$ cat config.mk
export PLATFORM = asap7
export DESIGN_NAME = dvfs_sequencer_flat
export DESIGN_NICKNAME = d
export VERILOG_FILES = /design/src/rtl/dvfs_sequencer_pkg.sv /design/src/rtl/dvfs_sequencer_if.sv /design/src/rtl/dvfs_domain_seq.sv /design/src/rtl/dvfs_sequencer.sv /design/src/flat_wrapper.sv
export SDC_FILE = /design/constraint.sdc
export NUM_CORES = 1
export LEC_CHECK = 0
export BUFFER_PORTS_ARGS = -buffer_cell BUFx2_ASAP7_75t_R
export CORE_ASPECT_RATIO = 2
export CORE_MARGIN = 1
export CORE_UTILIZATION = 51
export CORNER = BC
export CTS_CLUSTER_SIZE = 10
export DETAILED_ROUTE_END_ITERATION = 8
export GPL_ROUTABILITY_DRIVEN = 0
export PLACE_DENSITY = 0.83
export SETUP_SLACK_MARGIN = 5.0
export SLEW_MARGIN = 5
export SYNTH_ARGS = -nofsm -noshare
export SYNTH_HDL_FRONTEND = slang
export SYNTH_HIERARCHICAL = 1
export SYNTH_MINIMUM_KEEP_SIZE = 0
export SYNTH_SLANG_ARGS = --single-unit
$ cat constraint.sdc
# times in ps, capacitances in fF
create_clock -name clk -period 280 [get_ports clk]
set_input_delay 70 -clock clk [delete_from_list [all_inputs] [get_ports clk]]
set_output_delay 70 -clock clk [all_outputs]
set_load 0.5 [all_outputs]
$ cat src/rtl/dvfs_sequencer_pkg.sv
// Shared definitions for the DVFS sequencer: FSM encoding, reset codes and
// the voltage-dependent frequency ceiling.
package dvfs_sequencer_pkg;

  typedef enum logic [1:0] {
    ST_IDLE   = 2'd0,
    ST_V_UP   = 2'd1,
    ST_F_CHG  = 2'd2,
    ST_V_DOWN = 2'd3
  } dvfs_state_t;

  localparam logic [1:0] V_RST = 2'b01;
  localparam logic [2:0] F_RST = 3'b010;

  // Highest frequency code a voltage code can sustain: 2*V+1.
  function automatic logic [2:0] fmax(input logic [1:0] v);
    return {v, 1'b1};
  endfunction

  function automatic logic [2:0] clamp_f(input logic [1:0] v, input logic [2:0] f);
    return (f > fmax(v)) ? fmax(v) : f;
  endfunction

endpackage

$ cat src/rtl/dvfs_sequencer_if.sv
// Request/status bundle between the power manager and the DVFS sequencer.
interface dvfs_sequencer_if;

  logic       power_save;
  logic [1:0] vcore1_req, vcore2_req, vmem_req;
  logic [2:0] fcore1_req, fcore2_req, fmem_req;
  logic [1:0] vcore1_out, vcore2_out, vmem_out;
  logic [2:0] fcore1_out, fcore2_out, fmem_out;
  logic [2:0] clk_en;
  logic [2:0] busy;
  logic [2:0] done;
  logic [2:0] clamp;
  logic       ps_ack;

  modport master (
    output power_save, vcore1_req, vcore2_req, vmem_req,
           fcore1_req, fcore2_req, fmem_req,
    input  vcore1_out, vcore2_out, vmem_out, fcore1_out, fcore2_out, fmem_out,
           clk_en, busy, done, clamp, ps_ack
  );

  modport slave (
    input  power_save, vcore1_req, vcore2_req, vmem_req,
           fcore1_req, fcore2_req, fmem_req,
    output vcore1_out, vcore2_out, vmem_out, fcore1_out, fcore2_out, fmem_out,
           clk_en, busy, done, clamp, ps_ack
  );

endinterface

$ cat src/rtl/dvfs_domain_seq.sv
// Single-domain voltage/frequency sequencer: raises voltage before frequency,
// lowers frequency before voltage, and gates the domain clock while the PLL relocks.
module dvfs_domain_seq
  import dvfs_sequencer_pkg::*;
#(
  parameter int unsigned VSTEP_CYC = 8,
  parameter int unsigned FLOCK_CYC = 4
) (
  input  logic       clk,
  input  logic       rst_n,
  input  logic [1:0] v_req,
  input  logic [2:0] f_req,
  output logic [1:0] v_out,
  output logic [2:0] f_out,
  output logic       clk_en,
  output logic       busy,
  output logic       done,
  output logic       clamp
);

  // A zero parameter behaves as a one-cycle wait.
  localparam logic [7:0] VLOAD = (VSTEP_CYC == 0) ? 8'd0 : 8'(VSTEP_CYC - 1);
  localparam logic [7:0] FLOAD = (FLOCK_CYC == 0) ? 8'd0 : 8'(FLOCK_CYC - 1);

  dvfs_state_t state, state_nxt;
  logic [1:0]  v_tgt, v_tgt_nxt, v_nxt;
  logic [2:0]  f_tgt, f_tgt_nxt, f_nxt;
  logic [7:0]  cnt, cnt_nxt;
  logic        clamp_lat, clamp_lat_nxt;
  logic        clk_en_nxt, busy_nxt, done_nxt, clamp_nxt;
  logic [2:0]  f_req_cl;

  assign f_req_cl = clamp_f(v_req, f_req);

  always_ff @(posedge clk or negedge rst_n) begin
    if (!rst_n) begin
      state     <= ST_IDLE;
      v_out     <= V_RST;
      f_out     <= F_RST;
      v_tgt     <= V_RST;
      f_tgt     <= F_RST;
      cnt       <= 8'd0;
      clamp_lat <= 1'b0;
      clk_en    <= 1'b1;
      busy      <= 1'b0;
      done      <= 1'b0;
      clamp     <= 1'b0;
    end else begin
      state     <= state_nxt;
      v_out     <= v_nxt;
      f_out     <= f_nxt;
      v_tgt     <= v_tgt_nxt;
      f_tgt     <= f_tgt_nxt;
      cnt       <= cnt_nxt;
      clamp_lat <= clamp_lat_nxt;
      clk_en    <= clk_en_nxt;
      busy      <= busy_nxt;
      done      <= done_nxt;
      clamp     <= clamp_nxt;
    end
  end

  always_comb begin
    state_nxt     = state;
    v_nxt         = v_out;
    f_nxt         = f_out;
    v_tgt_nxt     = v_tgt;
    f_tgt_nxt     = f_tgt;
    cnt_nxt       = cnt;
    clamp_lat_nxt = clamp_lat;
    clk_en_nxt    = clk_en;
    busy_nxt      = busy;
    done_nxt      = 1'b0;
    clamp_nxt     = 1'b0;

    unique case (state)
      ST_IDLE: begin
        if ((v_req != v_out) || (f_req_cl != f_out)) begin
          v_tgt_nxt     = v_req;
          f_tgt_nxt     = f_req_cl;
          clamp_lat_nxt = (f_req > fmax(v_req));
          busy_nxt      = 1'b1;
          cnt_nxt       = 8'd0;
          if (v_req > v_out)
            state_nxt = ST_V_UP;
          else if ((v_req < v_out) && (f_req_cl == f_out))
            state_nxt = ST_V_DOWN;
          else
            state_nxt = ST_F_CHG;
        end
      end

      ST_V_UP: begin
        if (cnt != 8'd0) begin
          cnt_nxt = cnt - 8'd1;
        end else if (v_out != v_tgt) begin
          v_nxt   = 2'(v_out + 2'd1);
          cnt_nxt = VLOAD;
        end else if (f_out != f_tgt) begin
          state_nxt  = ST_F_CHG;
          f_nxt      = f_tgt;
          clk_en_nxt = 1'b0;
          cnt_nxt    = FLOAD;
        end else begin
          state_nxt = ST_IDLE;
          busy_nxt  = 1'b0;
          done_nxt  = 1'b1;
          clamp_nxt = clamp_lat;
        end
      end

      ST_F_CHG: begin
        // clk_en still high means the frequency switch has not been applied yet.
        if (clk_en) begin
          f_nxt      = f_tgt;
          clk_en_nxt = 1'b0;
          cnt_nxt    = FLOAD;
        end else if (cnt != 8'd0) begin
          cnt_nxt = cnt - 8'd1;
        end else begin
          clk_en_nxt = 1'b1;
          if (v_out != v_tgt) begin
            state_nxt = ST_V_DOWN;
            v_nxt     = 2'(v_out - 2'd1);
            cnt_nxt   = VLOAD;
          end else begin
            state_nxt = ST_IDLE;
            busy_nxt  = 1'b0;
            done_nxt  = 1'b1;
            clamp_nxt = clamp_lat;
          end
        end
      end

      ST_V_DOWN: begin
        if (cnt != 8'd0) begin
          cnt_nxt = cnt - 8'd1;
        end else if (v_out != v_tgt) begin
          v_nxt   = 2'(v_out - 2'd1);
          cnt_nxt = VLOAD;
        end else begin
          state_nxt = ST_IDLE;
          busy_nxt  = 1'b0;
          done_nxt  = 1'b1;
          clamp_nxt = clamp_lat;
        end
      end

      default: state_nxt = ST_IDLE;
    endcase
  end

endmodule

$ cat src/rtl/dvfs_sequencer.sv
// Three-domain DVFS sequencer (core1, core2, mem) with power-save acknowledge.
module dvfs_sequencer
  import dvfs_sequencer_pkg::*;
#(
  parameter int unsigned VSTEP_CYC = 8,
  parameter int unsigned FLOCK_CYC = 4
) (
  input  logic              clk,
  input  logic              rst_n,
  dvfs_sequencer_if.slave   bus
);

  logic [1:0] v_out_w [3];
  logic [2:0] f_out_w [3];
  logic [2:0] clk_en_w, busy_w, done_w, clamp_w;
  logic       ps_ack_r;

  dvfs_domain_seq #(.VSTEP_CYC(VSTEP_CYC), .FLOCK_CYC(FLOCK_CYC)) u_core1 (
    .clk(clk), .rst_n(rst_n), .v_req(bus.vcore1_req), .f_req(bus.fcore1_req),
    .v_out(v_out_w[0]), .f_out(f_out_w[0]), .clk_en(clk_en_w[0]),
    .busy(busy_w[0]), .done(done_w[0]), .clamp(clamp_w[0])
  );

  dvfs_domain_seq #(.VSTEP_CYC(VSTEP_CYC), .FLOCK_CYC(FLOCK_CYC)) u_core2 (
    .clk(clk), .rst_n(rst_n), .v_req(bus.vcore2_req), .f_req(bus.fcore2_req),
    .v_out(v_out_w[1]), .f_out(f_out_w[1]), .clk_en(clk_en_w[1]),
    .busy(busy_w[1]), .done(done_w[1]), .clamp(clamp_w[1])
  );

  dvfs_domain_seq #(.VSTEP_CYC(VSTEP_CYC), .FLOCK_CYC(FLOCK_CYC)) u_mem (
    .clk(clk), .rst_n(rst_n), .v_req(bus.vmem_req), .f_req(bus.fmem_req),
    .v_out(v_out_w[2]), .f_out(f_out_w[2]), .clk_en(clk_en_w[2]),
    .busy(busy_w[2]), .done(done_w[2]), .clamp(clamp_w[2])
  );

  // Acknowledge only once every domain has settled.
  always_ff @(posedge clk or negedge rst_n) begin
    if (!rst_n) ps_ack_r <= 1'b0;
    else        ps_ack_r <= bus.power_save && (busy_w == 3'b000);
  end

  assign bus.vcore1_out = v_out_w[0];
  assign bus.vcore2_out = v_out_w[1];
  assign bus.vmem_out   = v_out_w[2];
  assign bus.fcore1_out = f_out_w[0];
  assign bus.fcore2_out = f_out_w[1];
  assign bus.fmem_out   = f_out_w[2];
  assign bus.clk_en     = clk_en_w;
  assign bus.busy       = busy_w;
  assign bus.done       = done_w;
  assign bus.clamp      = clamp_w;
  assign bus.ps_ack     = ps_ack_r;

endmodule

$ cat src/flat_wrapper.sv
// flat-port wrapper written by rule: the top's interface ports become plain ports
module dvfs_sequencer_flat import dvfs_sequencer_pkg::*;
#(
  parameter int unsigned VSTEP_CYC = 8,
  parameter int unsigned FLOCK_CYC = 4
)
  (clk, rst_n, bus_power_save, bus_vcore1_req, bus_vcore2_req, bus_vmem_req, bus_fcore1_req, bus_fcore2_req, bus_fmem_req, bus_vcore1_out, bus_vcore2_out, bus_vmem_out, bus_fcore1_out, bus_fcore2_out, bus_fmem_out, bus_clk_en, bus_busy, bus_done, bus_clamp, bus_ps_ack);
  dvfs_sequencer_if bus_i ();
  input  logic clk;
  input  logic rst_n;
  input wire logic [$bits(bus_i.power_save)-1:0] bus_power_save;
  input wire logic [$bits(bus_i.vcore1_req)-1:0] bus_vcore1_req;
  input wire logic [$bits(bus_i.vcore2_req)-1:0] bus_vcore2_req;
  input wire logic [$bits(bus_i.vmem_req)-1:0] bus_vmem_req;
  input wire logic [$bits(bus_i.fcore1_req)-1:0] bus_fcore1_req;
  input wire logic [$bits(bus_i.fcore2_req)-1:0] bus_fcore2_req;
  input wire logic [$bits(bus_i.fmem_req)-1:0] bus_fmem_req;
  output wire logic [$bits(bus_i.vcore1_out)-1:0] bus_vcore1_out;
  output wire logic [$bits(bus_i.vcore2_out)-1:0] bus_vcore2_out;
  output wire logic [$bits(bus_i.vmem_out)-1:0] bus_vmem_out;
  output wire logic [$bits(bus_i.fcore1_out)-1:0] bus_fcore1_out;
  output wire logic [$bits(bus_i.fcore2_out)-1:0] bus_fcore2_out;
  output wire logic [$bits(bus_i.fmem_out)-1:0] bus_fmem_out;
  output wire logic [$bits(bus_i.clk_en)-1:0] bus_clk_en;
  output wire logic [$bits(bus_i.busy)-1:0] bus_busy;
  output wire logic [$bits(bus_i.done)-1:0] bus_done;
  output wire logic [$bits(bus_i.clamp)-1:0] bus_clamp;
  output wire logic [$bits(bus_i.ps_ack)-1:0] bus_ps_ack;
  assign bus_i.power_save = bus_power_save;
  assign bus_i.vcore1_req = bus_vcore1_req;
  assign bus_i.vcore2_req = bus_vcore2_req;
  assign bus_i.vmem_req = bus_vmem_req;
  assign bus_i.fcore1_req = bus_fcore1_req;
  assign bus_i.fcore2_req = bus_fcore2_req;
  assign bus_i.fmem_req = bus_fmem_req;
  assign bus_vcore1_out = bus_i.vcore1_out;
  assign bus_vcore2_out = bus_i.vcore2_out;
  assign bus_vmem_out = bus_i.vmem_out;
  assign bus_fcore1_out = bus_i.fcore1_out;
  assign bus_fcore2_out = bus_i.fcore2_out;
  assign bus_fmem_out = bus_i.fmem_out;
  assign bus_clk_en = bus_i.clk_en;
  assign bus_busy = bus_i.busy;
  assign bus_done = bus_i.done;
  assign bus_clamp = bus_i.clamp;
  assign bus_ps_ack = bus_i.ps_ack;
  dvfs_sequencer #(.VSTEP_CYC(VSTEP_CYC), .FLOCK_CYC(FLOCK_CYC)) u_core (.clk(clk), .rst_n(rst_n), .bus(bus_i));
endmodule
$ cat asap7_excerpts/config.mk
# Excerpt of asap7/config.mk
# A value set with ?= is a default, which the design's own settings replace.
export DONT_USE_CELLS          = *x1p*_ASAP7* *xp*_ASAP7*
export DONT_USE_CELLS          += SDF* ICG*
export IO_PLACER_H             ?= M4
export IO_PLACER_V             ?= M5
export PLACE_DENSITY ?= 0.60
export MIN_ROUTING_LAYER       ?= M2
export MIN_CLK_ROUTING_LAYER   ?= M4
export MAX_ROUTING_LAYER       ?= M7
$ cat asap7_excerpts/tech.lef
# Excerpt of asap7/lef/asap7_tech_1x_201209.lef
LAYER M1
  TYPE ROUTING ;
  DIRECTION VERTICAL ;
  PITCH 0.036 ;
  WIDTH 0.018 ;
END M1
LAYER M2
  TYPE ROUTING ;
  DIRECTION HORIZONTAL ;
  WIDTH 0.018 ;
  PITCH 0.045 0.036 ;
END M2
LAYER M3
  TYPE ROUTING ;
  DIRECTION VERTICAL ;
  PITCH 0.036 ;
  WIDTH 0.018 ;
END M3
LAYER M4
  TYPE ROUTING ;
  DIRECTION HORIZONTAL ;
  PITCH 0.048 ;
  WIDTH 0.024 ;
END M4
LAYER M5
  TYPE ROUTING ;
  DIRECTION VERTICAL ;
  PITCH 0.048 ;
  WIDTH 0.024 ;
END M5
LAYER M6
  TYPE ROUTING ;
  DIRECTION HORIZONTAL ;
  PITCH 0.064 ;
  WIDTH 0.032 ;
END M6
LAYER M7
  TYPE ROUTING ;
  DIRECTION VERTICAL ;
  PITCH 0.064 ;
  WIDTH 0.032 ;
  TYPE ROUTING ;
  DIRECTION VERTICAL ;
END M7
# Excerpt of asap7/lef/asap7sc7p5t_28_R_1x_220121a.lef
SITE asap7sc7p5t
  CLASS CORE ;
  SIZE 0.054 BY 0.270 ;
END asap7sc7p5t
$ cat asap7_excerpts/setRC.tcl
# Excerpt of asap7/setRC.tcl
# kohm/um and fF/um, for estimates until the routed wires are extracted.
set_layer_rc -layer M2 -resistance 4.62311E-02 -capacitance 1.84542E-01
set_layer_rc -layer M3 -resistance 3.63251E-02 -capacitance 1.53955E-01
set_layer_rc -layer M4 -resistance 2.03083E-02 -capacitance 1.89434E-01
set_layer_rc -layer M5 -resistance 1.93005E-02 -capacitance 1.71593E-01
set_layer_rc -layer M6 -resistance 1.18619E-02 -capacitance 1.76146E-01
set_layer_rc -layer M7 -resistance 1.25311E-02 -capacitance 1.47030E-01
set_wire_rc -signal -resistance 3.23151E-02 -capacitance 1.73323E-01
set_wire_rc -clock -resistance 5.13971E-02 -capacitance 1.44549E-01
$ cat asap7_excerpts/cells.lib
/* An excerpt, not the whole library; the values are those that the flow read. Cells: for some kinds
   of gate, the type with the most total area after synthesis of run 1. Some cells of the worst
   setup path after layout of run 1 are included. Delay tables are given for some arcs of that path,
   cut to the rows and columns near its slews and loads. Of an arc's conditions, only those that set
   its delay on the path are kept. All files have the units and conditions of the first. Everything
   else is left out. */
/* asap7/lib/NLDM/asap7sc7p5t_AO_RVT_FF_nldm_211120.lib.gz */
library (asap7sc7p5t_AO_RVT_FF_nldm_211120) {
  delay_model : table_lookup;
  capacitive_load_unit (1,ff);
  leakage_power_unit : "1pW";
  time_unit : "1ps";
  voltage_unit : "1V";
  nom_temperature : 0;
  nom_voltage : 0.77;
  operating_conditions (PVT_0P77V_0C) {
    process : 1;
    temperature : 0;
    voltage : 0.77;
  }
  lu_table_template (delay_template_7x7_x1) {
    variable_1 : input_net_transition;
    variable_2 : total_output_net_capacitance;
  }
  cell (AO21x1_ASAP7_75t_R) {
    area : 0.08748;
    leakage_power () {
      value : 82.0151;
    }
    pin (Y) {
      direction : output;
      function : "(A1 * A2) + (B)";
      timing () {
        related_pin : "B";
        timing_sense : positive_unate;
        timing_type : combinational;
        when : "(!A1 * A2)";
        cell_fall (delay_template_7x7_x1) {
          index_1 ("10, 20, 40");
          index_2 ("5.76, 11.52");
          values ( \
            "28.9953, 42.4014", \
            "31.1317, 44.5267", \
            "34.5734, 48.0512" \
          );
        }
      }
    }
    pin (A1) {
      direction : input;
      capacitance : 0.620008;
      rise_capacitance : 0.620008;
      fall_capacitance : 0.611597;
    }
    pin (A2) {
      direction : input;
      capacitance : 0.634173;
      rise_capacitance : 0.634173;
      fall_capacitance : 0.634001;
    }
    pin (B) {
      direction : input;
      capacitance : 0.634463;
      rise_capacitance : 0.626818;
      fall_capacitance : 0.634463;
    }
  }
}
/* asap7/lib/NLDM/asap7sc7p5t_OA_RVT_FF_nldm_211120.lib.gz */
library (asap7sc7p5t_OA_RVT_FF_nldm_211120) {
  cell (OA21x2_ASAP7_75t_R) {
    area : 0.10206;
    leakage_power () {
      value : 118.393;
    }
    pin (Y) {
      direction : output;
      function : "(A1 * B) + (A2 * B)";
    }
    pin (A1) {
      direction : input;
      capacitance : 0.618357;
      rise_capacitance : 0.61012;
      fall_capacitance : 0.618357;
    }
    pin (A2) {
      direction : input;
      capacitance : 0.64849;
      rise_capacitance : 0.64849;
      fall_capacitance : 0.648421;
    }
    pin (B) {
      direction : input;
      capacitance : 0.636321;
      rise_capacitance : 0.636321;
      fall_capacitance : 0.629252;
    }
  }
}
/* asap7/lib/NLDM/asap7sc7p5t_SIMPLE_RVT_FF_nldm_211120.lib.gz */
library (asap7sc7p5t_SIMPLE_RVT_FF_nldm_250407) {
  lu_table_template (delay_template_7x7) {
    variable_1 : input_net_transition;
    variable_2 : total_output_net_capacitance;
  }
  cell (AND4x2_ASAP7_75t_R) {
    area : 0.11664;
    pin (Y) {
      direction : output;
      function : "(A * B * C * D)";
      timing () {
        related_pin : "B";
        timing_sense : positive_unate;
        timing_type : combinational;
        cell_rise (delay_template_7x7) {
          index_1 ("20, 40, 80");
          index_2 ("1.44, 2.88, 5.76, 11.52");
          values ( \
            "28.0405, 31.3066, 36.6259, 45.605", \
            "31.7898, 35.1173, 40.4947, 49.5146", \
            "37.4246, 40.7826, 46.2263, 55.3756" \
          );
        }
      }
    }
    pin (A) {
      direction : input;
      capacitance : 0.656848;
      rise_capacitance : 0.655768;
      fall_capacitance : 0.656848;
    }
    pin (B) {
      direction : input;
      capacitance : 0.613642;
      rise_capacitance : 0.613642;
      fall_capacitance : 0.602716;
    }
    pin (C) {
      direction : input;
      capacitance : 0.611367;
      rise_capacitance : 0.611367;
      fall_capacitance : 0.600087;
    }
    pin (D) {
      direction : input;
      capacitance : 0.629098;
      rise_capacitance : 0.629098;
      fall_capacitance : 0.616871;
    }
  }
  cell (NAND2x1_ASAP7_75t_R) {
    area : 0.08748;
    cell_leakage_power : 73.0228;
    leakage_power () {
      value : 73.0228;
    }
    pin (Y) {
      direction : output;
      function : "(!A) + (!B)";
    }
    pin (A) {
      direction : input;
      capacitance : 1.07898;
      rise_capacitance : 1.07898;
      fall_capacitance : 1.04531;
    }
    pin (B) {
      direction : input;
      capacitance : 1.08055;
      rise_capacitance : 1.07894;
      fall_capacitance : 1.08055;
    }
  }
  cell (NOR2x1_ASAP7_75t_R) {
    area : 0.08748;
    pin (Y) {
      direction : output;
      function : "(!A * !B)";
      timing () {
        related_pin : "B";
        timing_sense : negative_unate;
        timing_type : combinational;
        cell_rise (delay_template_7x7) {
          index_1 ("20, 40, 80");
          index_2 ("1.44, 2.88");
          values ( \
            "11.9025, 16.3684", \
            "15.1058, 20.9371", \
            "19.3293, 27.0275" \
          );
        }
      }
    }
    pin (A) {
      direction : input;
      capacitance : 1.08944;
      rise_capacitance : 1.05275;
      fall_capacitance : 1.08944;
    }
    pin (B) {
      direction : input;
      capacitance : 1.10419;
      rise_capacitance : 1.10419;
      fall_capacitance : 1.10223;
    }
  }
}
/* asap7/lib/NLDM/asap7sc7p5t_SEQ_RVT_FF_nldm_220123.lib */
library (asap7sc7p5t_SEQ_RVT_FF_nldm_220123) {
  lu_table_template (delay_template_7x7) {
    variable_1 : input_net_transition;
    variable_2 : total_output_net_capacitance;
  }
  cell (DFFASRHQNx1_ASAP7_75t_R) {
    area : 0.37908;
    leakage_power () {
      value : 190.671;
    }
    pin (QN) {
      direction : output;
      function : "IQN";
      timing () {
        related_pin : "CLK";
        timing_sense : non_unate;
        timing_type : rising_edge;
        cell_rise (delay_template_7x7) {
          index_1 ("5, 10, 20, 40");
          index_2 ("0.72, 1.44, 2.88");
          values ( \
            "36.9439, 40.4758, 46.3054", \
            "38.459, 42.001, 47.8334", \
            "41.1668, 44.7092, 50.5411", \
            "45.1073, 48.6359, 54.4694" \
          );
        }
      }
    }
    pin (CLK) {
      direction : input;
      capacitance : 0.503152;
      rise_capacitance : 0.503152;
      fall_capacitance : 0.502958;
    }
    pin (D) {
      direction : input;
      capacitance : 0.623429;
      rise_capacitance : 0.623429;
      fall_capacitance : 0.620511;
    }
    pin (RESETN) {
      direction : input;
      capacitance : 0.802909;
      rise_capacitance : 0.802909;
      fall_capacitance : 0.800303;
    }
    pin (SETN) {
      direction : input;
      capacitance : 1.16446;
      rise_capacitance : 1.16211;
      fall_capacitance : 1.16446;
    }
    ff (IQN,IQNN) {
      clear : "!SETN";
      clocked_on : "CLK";
      next_state : "!D";
      preset : "!RESETN";
    }
  }
}
# ---- Cells and area after synthesis of run 1, for the excerpt's cell types
# cell count total_area_um2
set synth_cell_usage {}
lappend synth_cell_usage {DFFASRHQNx1 76 28.810}
lappend synth_cell_usage {AO21x1 63 5.511}
lappend synth_cell_usage {OA21x2 54 5.511}
lappend synth_cell_usage {NAND2x1 45 3.937}
lappend synth_cell_usage {NOR2x1 24 2.100}
lappend synth_cell_usage {AND4x2 10 1.166}
lappend synth_cell_usage {{other types (29)} 311 29.437}
lappend synth_cell_usage {total 583 76.472}

# ---- Worst setup path after layout of run 1, arc by arc
# Extracted parasitics: loads include the wires, and delays are computed at the effective capacitance, not at the whole load.
dict set report layout_path_start {
  path_type {register to register}
  launch_clock_arrival_ps 47.0
}
# cell pins edges input_wire_delay_ps in_slew_ps fanout output_load_fF arc_delay_ps
set layout_arcs {}
lappend layout_arcs {DFFASRHQNx1 {CLK to QN} {rise to rise} 0.0 18.2 3 2.85 49.7}
lappend layout_arcs {AND4x2 {B to Y} {rise to rise} 0.4 27.5 5 5.04 36.4}
lappend layout_arcs {AND5x2 {E to Y} {rise to rise} 0.8 24.3 5 5.55 37.5}
lappend layout_arcs {INVx1 {A to Y} {rise to fall} 1.0 25.7 2 1.53 11.2}
lappend layout_arcs {AO21x1 {A1 to Y} {fall to fall} 0.1 13.8 3 2.60 21.9}
lappend layout_arcs {AO21x1 {B to Y} {fall to fall} 0.2 17.0 6 6.45 31.9}
lappend layout_arcs {NOR2x1 {B to Y} {fall to rise} 0.3 36.2 3 2.78 19.6}
lappend layout_arcs {OA21x2 {A2 to Y} {rise to rise} 0.3 26.2 1 0.65 19.1}
dict set report layout_path_end {
  arrival_time_ps 277.5
  t_required_ps 314.9
  setup_slack_ps 37.4
}

==> out/results.ini, run 1 <==
[timing]
setup_viol = 0
setup_ws_ps = 37.4
fin_tns_setup_ps = 0
final.min_clock_period_ps = 243
period_share_pct = 86.6
hold_slack_ps = 24.8
fmax_mhz = 4120
rsz0062_at_grt = no
finalMaxSlewViolations = 0
finalHoldViolations = 0
finClkSkew_ps = 3.51
worst_pin_slew_ps = 88.3
max_slew_margin_pct = 72.4

[power_and_ir_drop]
power-per-cell-area_nw_per_um2 = 32900
p_leak_nw = 46.4
finalPower_mw = 2.88
ir_drop_uv = 8040

[yosys]
netlist_area_um2 = 76.5
yosys_register_bits = 76
netlist_instances = 583
syn_avg_cell_area_um2 = 0.131
yosysUniqueCellTypes = 35
yosysSeqAreaShare_pct = 37.7
synth_warnings = 36

[floorplan]
ios = 46
die_w_um = 10.7
start_util_pct = 52.4
fp-row-count = 63
fp.dieH_um = 19.3
core_um2 = 146
die_area_um2 = 206

[place]
dp_hpwl_um = 1180
dp_slack_ps = 11.0
place_area_um2 = 85.9
portBuffers = 45
place_inst = 818

[worst_setup_path]
cp_top_family = simple AND/OR/NAND/NOR gates
crit_buf_inv = 1
crit_path_frequent_cell = AO21x1
cp_cell_sequence = AND4x2 > AND5x2 > INVx1 > AO21x1 > AO21x1 > NOR2x1 > OA21x2
cp.required_ps = 315
cp_max_fo = 6
start_kind = flop
worst_r2r_path_depth = 7
worstSetupPathType = reg -> reg
crit_arrival_ps = 277
crit_path_top_delay_cell = DFFASRHQNx1
critPathMaxStageDelay_ps = 50
cp.depth = 7
end_kind = flop

[clock_network]
cts_buffer_depth = 2
cts_root_buffer = BUFx4
tritoncts = done
htree_levels = 3
post_cts_resized = 0
clk_latency_ps = 48
cts_sinks = 76
cts_setup_buffers = 0
numCtsBuffers = 9
cts.clk_slew.worst_paths_ps = 19
hold_buffers = 0

[finish]
fin_util_pct = 60.1
final_area_um2 = 87.7
final_cells = 834
drive_above_1_share_pct = 35.6
diodes = 0
area_growth_pct = 14.7
fin_nets = 721

[global_route]
overflow = 0
grt_pass1_wl_um = 2470
grt_usage_pct = 9.20
grt_max_degree = 47
first_global_vias = 5469

[routing]
ant_nets = 0
wl_um = 1490
dr.first_iter.drc_count = 131
viasPerCell = 6.65
drc = 0
wire_per_inst_um = 1.79
dr.pass1.iters = 4
vias = 5547

[status]
status = finished, final reports clean

[min_path]
hold_path_class = in -> async

[run]
max_cap_violations = 0

-- power by group --
| group | leakage [nW] | switching [mW] | internal, mW |
|---|---|---|---|
| Combinational | 36.3 | 0.769 | 0.947 |
| Sequential | 8.64 | 0.233 | 0.642 |
| Clock | 1.46 | 0.154 | 0.139 |
-- state kept, by name, indices dropped and copies added, names as in the netlist, 2 cells and up --
| signal | cells |
|---|---|
| u_core/u_core2/v_out | 2 |
| u_core/u_core2/state | 2 |
| u_core/u_core1/f_out | 3 |
| u_core/u_core1/v_tgt | 2 |
| u_core/u_mem/cnt | 8 |
| u_core/u_core2/cnt | 8 |
| u_core/u_core1/f_tgt | 3 |
| u_core/u_core1/cnt | 8 |
| u_core/u_mem/f_out | 3 |
| u_core/u_core2/v_tgt | 2 |
| u_core/u_core1/v_out | 2 |
| u_core/u_mem/v_tgt | 2 |
| u_core/u_mem/f_tgt | 3 |
| u_core/u_mem/v_out | 2 |
| u_core/u_core2/f_tgt | 3 |
| u_core/u_core1/state | 2 |
| u_core/u_core2/f_out | 3 |
| u_core/u_mem/state | 2 |
-- synth_stat cells, drive strengths merged --
master	n	share of area [%]
AO221	3	0.57
DFFASRHQN	76	38
AOI21	9	1.4
OAI21	9	1.4
AO32	3	0.51
MAJ	3	0.51
OR3	30	3.5
AO21	66	7.6
OA31	6	1.7
AND3	27	3.1
OR4	3	0.40
NOR2	24	2.7
INV	88	5.1
AO22	6	1.1
NAND2	45	5.1
AOI22	3	0.57
OR2	6	0.69
TIEHI	4	0.23
AND2	36	4.6
AND4	16	2.3
XOR2	6	1.3
OA21	54	7.2
BUF	18	2.1
OA211	12	1.8
AND5	3	1.1
OA22	3	0.57
XNOR2	24	5.0
-- metal layers --
layer  up-vias  track usage (%)  wire [µm]
M7           -                0          0
M5           0             3.26         51
M1        2129                -          -
M3         252             22.4        886
M4          49             2.12         83
M6           0                0          0
M2        3117             16.3        470
-- worst register-to-register path, delay by kind of cell (launching register included) --
| kind | cells | stage delay, ps |
|---|---|---|
| AND/OR/NAND/NOR | 3 | 95 |
| AO/OA/AOI/OAI | 3 | 74 |
| flip-flops | 1 | 50 |
| buffers and inverters | 1 | 12 |
-- worst paths after layout --
kind | start | to | slack, ps
setup / recovery | u_core/u_mem/cnt[3] | u_core/u_mem/clamp_lat | 37
hold / removal | rst_n | u_core/u_core2/v_tgt[1] | 25
setup reg to reg | u_core/u_mem/cnt[3] | u_core/u_mem/clamp_lat | 37
hold reg to reg | u_core/u_mem/clamp_lat | u_core/u_mem/clamp | 47
max in group asynchronous | rst_n | u_core/u_core1/f_out[1] | 173
min in group clk | bus_power_save | u_core/bus.ps_ack | 32
-- layout by cell type, fill, tap and decap left out, types with 6 or more instances in the layout --
cell,Yosys,routed
OA21x2,54,54
AND2x2,30,30
NAND2x1,45,45
AND2x4,6,6
AND4x1,6,6
INVx1,82,82
BUFx2,9,46
AND3x1,27,27
AND4x2,10,10
BUFx4,0,9
AOI21x1,9,9
TIEHIx1,4,76
OAI21x1,9,9
OR2x2,6,6
XNOR2x2,24,24
NOR2x1,24,24
DFFASRHQNx1,76,76
AO21x1,63,63
BUFx3,6,9
OR3x1,27,27
OA31x2,6,6
XOR2x2,6,6
OA211x2,12,12
INVx2,6,6
-- cell families after synthesis --
kind of cell,after synthesis,synth area share [%]
and+or+nand+nor,190,23.6
AOI/OAI and AO/OA,174,24.4
buffers and inverters,106,7.26
DFF,76,37.7
xor gates and xnor gates,30,6.29
other,4,0.229
adders and majority gates,3,0.515
-- layout make-up --
type | instances | area, µm²
multi-input combinational | 397 | 41.9
clock buffer | 12 | 1.46
sequential | 76 | 28.8
tap | 126 | 3.67
fill | 772 | 58.3
inverter | 88 | 3.94
clock inverter | 4 | 0.365
tie | 76 | 3.32
timing repair buffer | 55 | 4.21
Note: power is estimated with default switching activity, not from simulation.
==> inputs of run 2 (changes only) <==
Settings changed: CTS_BUF_LIST from default to BUFx4_ASAP7_75t_R BUFx8_ASAP7_75t_R.
==> run 2 against run 1 <==
Compared with the run above:
- die area unchanged
- non-clock buffer count unchanged
- largest cell class unchanged
- clock power down 14%
- critical endpoint unchanged
- global-route usage about the same
- wire length down 0.27%
- maximum frequency down 0.70%
- clock skew up 0.16 ps
- via count down 0.72%
==> out/results.ini, run 2 (synthesized netlist as in run 1, its figures left out) <==
[status]
status = finished, final reports clean

[routing]
vias = 5507  ; -0.72%
drc = 0  ; unchanged
viasPerCell = 6.60  ; -0.72%
ant_nets = 0  ; unchanged
wl_um = 1490  ; -0.27%
wire_per_inst_um = 1.78  ; -0.27%
dr.first_iter.drc_count = 113  ; -14%
dr.pass1.iters = 4  ; unchanged

[floorplan]
ios = 46  ; unchanged
start_util_pct = 52.4  ; unchanged
die_w_um = 10.7  ; unchanged
core_um2 = 146  ; unchanged
fp-row-count = 63  ; unchanged
die_area_um2 = 206  ; unchanged
fp.dieH_um = 19.3  ; unchanged

[worst_setup_path]
cp_max_fo = 6  ; unchanged
regToRegEndpoint = u_core/u_mem/clamp_lat
cp.required_ps = 315  ; about the same
cp_top_family = simple AND/OR/NAND/NOR gates
start_kind = flop
worstSetupPathType = reg -> reg
crit_arrival_ps = 279  ; about the same
worst_r2r_path_depth = 7  ; unchanged
crit_buf_inv = 1  ; unchanged
critPathMaxStageDelay_ps = 50  ; about the same
crit_path_top_delay_cell = DFFASRHQNx1
cp_cell_sequence = AND4x2 > AND5x2 > INVx1 > AO21x1 > AO21x1 > NOR2x1 > OA21x2
crit_path_frequent_cell = AO21x1
end_kind = flop
r2r_slack_ps = 36  ; -2 ps
rr_startpoint = u_core/u_mem/cnt[3]

[timing]
finClkSkew_ps = 3.67  ; +0.159 ps
fmax_mhz = 4090  ; -0.70%
finalMaxSlewViolations = 0  ; unchanged
setup_viol = 0  ; unchanged
max_slew_margin_pct = 72.3  ; -0.10 points
finalHoldViolations = 0  ; unchanged
hold_slack_ps = 24.3  ; -0.463 ps
fin_tns_setup_ps = 0  ; unchanged
period_share_pct = 87.2  ; +0.61 points
setup_ws_ps = 35.7  ; -1.72 ps
rsz0062_at_grt = no
final.min_clock_period_ps = 244  ; +1.72 ps
worst_pin_slew_ps = 88.6  ; +0.321 ps

[clock_network]
cts_buffer_depth = 2  ; unchanged
hold_buffers = 0  ; unchanged
htree_levels = 3  ; unchanged
cts_sinks = 76  ; unchanged
cts.clk_slew.worst_paths_ps = 20  ; about the same
clk_latency_ps = 48  ; about the same
cts_setup_buffers = 0  ; unchanged
tritoncts = done
numCtsBuffers = 9  ; unchanged
post_cts_resized = 0  ; unchanged
cts_root_buffer = BUFx4

[place]
dp_hpwl_um = 1180  ; unchanged
portBuffers = 45  ; unchanged
place_inst = 818  ; unchanged
dp_slack_ps = 11.0  ; unchanged

[finish]
final_cells = 834  ; unchanged
num-fill-cells = 780  ; +1.0%
diodes = 0  ; unchanged
final_cell_mix = INVx1, DFFASRHQNx1, TIEHIx1, AO21x1, OA21x2
area_growth_pct = 14.3
fin_nets = 721  ; unchanged
reg_top3 = u_core/u_core1/cnt: 8 flops, u_core/u_core2/cnt: 8 flops, u_core/u_mem/cnt: 8 flops
layout_commonest_cell = INVx1
fin_util_pct = 59.8  ; -0.22 points
drive_above_1_share_pct = 35.6  ; unchanged

[run]
max_cap_violations = 0  ; unchanged

[power_and_ir_drop]
pwr-share-seq_pct = 30.8  ; +0.5 points
p_sw_mw = 1.16  ; about the same
swShare_pct = 40.7  ; +0.58 points
pwr-share-comb_pct = 60.4  ; +0.9 points
intPower_mw = 1.69  ; -2.4%
p_leak_nw = 46.1  ; -0.77%
clkPwrFrac_pct = 8.8  ; -1.4 points
ir_drop_uv = 8120  ; +1.0%
power-per-cell-area_nw_per_um2 = 32500  ; -1.1%

[global_route]
first_global_vias = 5463  ; -0.11%
grt_usage_pct = 9.22  ; +0.017 points
overflow = 0  ; unchanged
grt_max_degree = 47  ; unchanged
grt_pass1_wl_um = 2470  ; +0.12%

[min_path]
hold_path_class = in -> async

==> run 2: final cells by class <==
cell class / count / area (µm²) / area share, %
Tie cell: 76 / 3.32 / 3.80
Clock inverter: 6 / 0.481 / 0.551
Inverter: 88 / 3.94 / 4.50
Timing Repair Buffer: 55 / 4.21 / 4.82
Clock buffer: 10 / 1.02 / 1.17
Tap cell: 126 / 3.67 / 4.20
Multi-Input combinational cell: 397 / 41.9 / 48.0
Sequential cell: 76 / 28.8 / 33.0
==> run 2: stage by stage <==
step	instance area [µm²]	power, mW
global route	87.4	2.94
detailed placement	85.9	2.59
finish	87.4	2.84
CTS	87.4	2.84
global placement	85.9	2.56
floorplan	79.6	2.36
==> run 2: layer usage <==
layer / global-route usage [%] / wire length (µm) / up-vias / part of all wire (%)
M4: 2.30 / 86 / 41 / 5.8
M7: 0 / 0 / - / 0
M1: - / - / 2129 / -
M5: 3.14 / 48 / 0 / 3.2
M6: 0 / 0 / 0 / 0
M2: 16.3 / 466 / 3094 / 31
M3: 22.5 / 886 / 243 / 60
==> run 2: how the worst max path moves through the flow <==
stage | from | endpoint | slack [ps] | cells after the start
after floorplan | bus_vcore1_req[1] | u_core/u_core1/clamp_lat | 30 | 9
after global placement | bus_vcore1_req[1] | u_core/u_core1/clamp_lat | 15 | 8
after detailed placement | bus_vcore1_req[1] | u_core/u_core1/clamp_lat | 11 | 8
after CTS | u_core/u_mem/cnt[3] | u_core/u_mem/clamp_lat | 37 | 7
after global routing | u_core/u_mem/cnt[3] | u_core/u_mem/clamp_lat | 31 | 7
final | u_core/u_mem/cnt[3] | u_core/u_mem/clamp_lat | 36 | 7
==> run 2: power groups by stage <==
| stage | Sequential, mW | Clock (mW) | Combinational, mW |
|---|---|---|---|
| after floorplan | 0.835 | 0 | 1.53 |
| after global placement | 0.880 | 0 | 1.68 |
| after detailed placement | 0.885 | 0 | 1.70 |
| after CTS | 0.874 | 0.254 | 1.71 |
| after global routing | 0.889 | 0.264 | 1.79 |
| final | 0.876 | 0.251 | 1.72 |
==> inputs of run 3 (changes only) <==
Settings changed: CTS_BUF_LIST BUFx4_ASAP7_75t_R BUFx8_ASAP7_75t_R to BUFx16f_ASAP7_75t_R, REMOVE_ABC_BUFFERS from default to 1.
Clock period 280 ps to 230 ps, I/O delays scaled along.
==> run 3 against run 2 <==
Compared with the run above:
- first-iteration DRC count decreased by 3.5%
- via count grew 7.0%
- combinational power increased by 37%
- global-route usage increased by 0.58 points
- cell count grew 7.9%
- critical path type unchanged
- critical endpoint is now u_core/u_core2/cnt[1]
- largest power group unchanged
==> out/results.ini, run 3 (synthesized netlist as in run 1, its figures left out) <==
[timing]
fmax_mhz = 4430  ; +8.1%
hold_slack_ps = 30.8  ; +6.46 ps
finalHoldViolations = 0  ; unchanged
worst_pin_slew_ps = 80.6  ; -7.99 ps
finClkSkew_ps = 4.65  ; +0.988 ps
fin_tns_setup_ps = 0  ; unchanged
finalMaxSlewViolations = 0  ; unchanged
max_slew_margin_pct = 74.8  ; +2.5 points
setup_viol = 0  ; unchanged
final.min_clock_period_ps = 226  ; -18.4 ps
setup_ws_ps = 4.09  ; -31.6 ps
period_share_pct = 98.2  ; +11 points
rsz0062_at_grt = yes

[global_route]
overflow = 0  ; unchanged
first_global_vias = 5651  ; +3.4%
grt_max_degree = 41  ; -13%
grt_pass1_wl_um = 2590  ; +4.8%
grt_usage_pct = 9.80  ; +0.58 points

[routing]
wl_um = 1610  ; +8.3%
drc = 0  ; unchanged
dr.first_iter.drc_count = 109  ; -3.5%
vias = 5895  ; +7.0%
ant_nets = 0  ; unchanged
wire_per_inst_um = 1.79  ; +0.33%
viasPerCell = 6.55  ; -0.80%
dr.pass1.iters = 4  ; unchanged

[clock_network]
clk_latency_ps = 40  ; -9 ps
hold_buffers = 0  ; unchanged
cts.clk_slew.worst_paths_ps = 10  ; -10 ps
cts_root_buffer = BUFx16f
htree_levels = 3  ; unchanged
tritoncts = done
cts_sinks = 76  ; unchanged
numCtsBuffers = 9  ; unchanged
cts_buffer_depth = 2  ; unchanged

[worst_setup_path]
cp_top_family = compound AO/OA/AOI/OAI gates
cp.depth = 8  ; +1
start_kind = flop
end_kind = flop
crit_buf_inv = 1  ; unchanged
cp_cell_sequence = OR2x2 > AO221x1 > OA211x2 > OA31x2 > AO21x2 > BUFx3 > NAND2x1 > AND2x2
cp_max_fo = 7  ; +1
worst_r2r_path_depth = 8  ; +1
worstSetupPathType = reg -> reg
critPathMaxStageDelay_ps = 48  ; -2 ps
cp.required_ps = 254  ; -61 ps
crit_arrival_ps = 250  ; -29 ps
crit_path_top_delay_cell = DFFASRHQNx1

[power_and_ir_drop]
power-per-cell-area_nw_per_um2 = 41600  ; +28%
p_leak_nw = 54.6  ; +18%
ir_drop_uv = 12000  ; +48%

[floorplan]
fp-row-count = 63  ; unchanged
ios = 46  ; unchanged
die_w_um = 10.7  ; unchanged
fp.dieH_um = 19.3  ; unchanged
die_area_um2 = 206  ; unchanged
core_um2 = 146  ; unchanged
start_util_pct = 52.4  ; unchanged

[min_path]
hold_path_class = in -> async

[place]
dp_slack_ps = -14.7  ; -25.7 ps
portBuffers = 45  ; unchanged
dp_hpwl_um = 1290  ; +9.0%

[status]
status = finished, final reports clean

[finish]
area_growth_pct = 25.5
diodes = 0  ; unchanged
layout_commonest_cell = INVx1
drive_above_1_share_pct = 41.9  ; +6.3 points
final_cell_mix = INVx1, DFFASRHQNx1, TIEHIx1, BUFx3, AO21x1
reg_top3 = u_core/u_core1/cnt: 8 flops, u_core/u_core2/cnt: 8 flops, u_core/u_mem/cnt: 8 flops
fin_nets = 787  ; +9.2%
fin_util_pct = 65.7  ; +5.9 points

[run]
max_cap_violations = 0  ; unchanged

-- run 3: cell count changes in the layout (fill, tap and decap cells not counted), moves of 2 or more --
cell     change
INVx2        -2
NAND2x2      +2
BUFx16f      +9
BUFx3       +60
BUFx6f       +6
AO21x1       -5
NAND2x1      -2
BUFx4       -10
AO21x2       +5
-- run 3: path summary, 6_finish.rpt --
path / to / slack [ps] / from
hold / removal: u_core/u_core1/f_out[2] / 31 / rst_n
min in group clk: u_core/bus.ps_ack / 31 / bus_power_save
max in group asynchronous: u_core/u_mem/clk_en / 148 / rst_n
setup / recovery: u_core/u_core2/cnt[1] / 4 / u_core/u_core2/f_out[0]
hold reg to reg: u_core/u_mem/clamp / 48 / u_core/u_mem/clamp_lat
setup reg to reg: u_core/u_core2/cnt[1] / 4 / u_core/u_core2/f_out[0]
-- run 3: layout make-up --
type | count | area, µm²
Clock buffer | 9 | 2.89
Clock inverter | 7 | 0.846
Fill cell | 737 | 50.1
Inverter | 88 | 3.94
Multi-Input combinational cell | 397 | 42.1
Sequential cell | 76 | 28.8
Tap cell | 126 | 3.67
Tie cell | 76 | 3.32
Timing Repair Buffer | 121 | 10.3
-- run 3: layer usage --
metal	vias up	part of all wire (%)	global-route usage, %	wire length, µm
M1	2261	-	-	-
M5	0	3.0	2.86	49
M2	3284	29	16.4	471
M4	40	6.6	2.22	107
M7	-	0	0	0
M6	0	0	0	0
M3	310	61	25.1	983
-- run 3: metrics by stage --
stage / area (µm²) / instances / power (mW)
final: 95.9 / 900 / 4.00
after global routing: 95.9 / 900 / 4.11
after CTS: 95.1 / 894 / 3.95
after detailed placement: 90.8 / 873 / 3.31
after global placement: 90.8 / 873 / 3.28
after floorplan: 78.0 / 637 / 2.83
-- run 3: report_power, final --
group          internal [mW]  switching [mW]  leakage [nW]  total (mW)
clock                  0.375           0.246          3.41       0.621
combinational           1.31            1.05          42.5        2.36
sequential             0.787           0.228          8.64        1.01
total                   2.47            1.53          54.6        4.00
-- run 3: repair_timing --
| action | in CTS | in global routing |
|---|---|---|
| setup buffers | 5 | 6 |
| setup endpoints to repair | 11 | 18 |
| gates resized for setup | 2 | 9 |
| pin swaps | 2 | 8 |
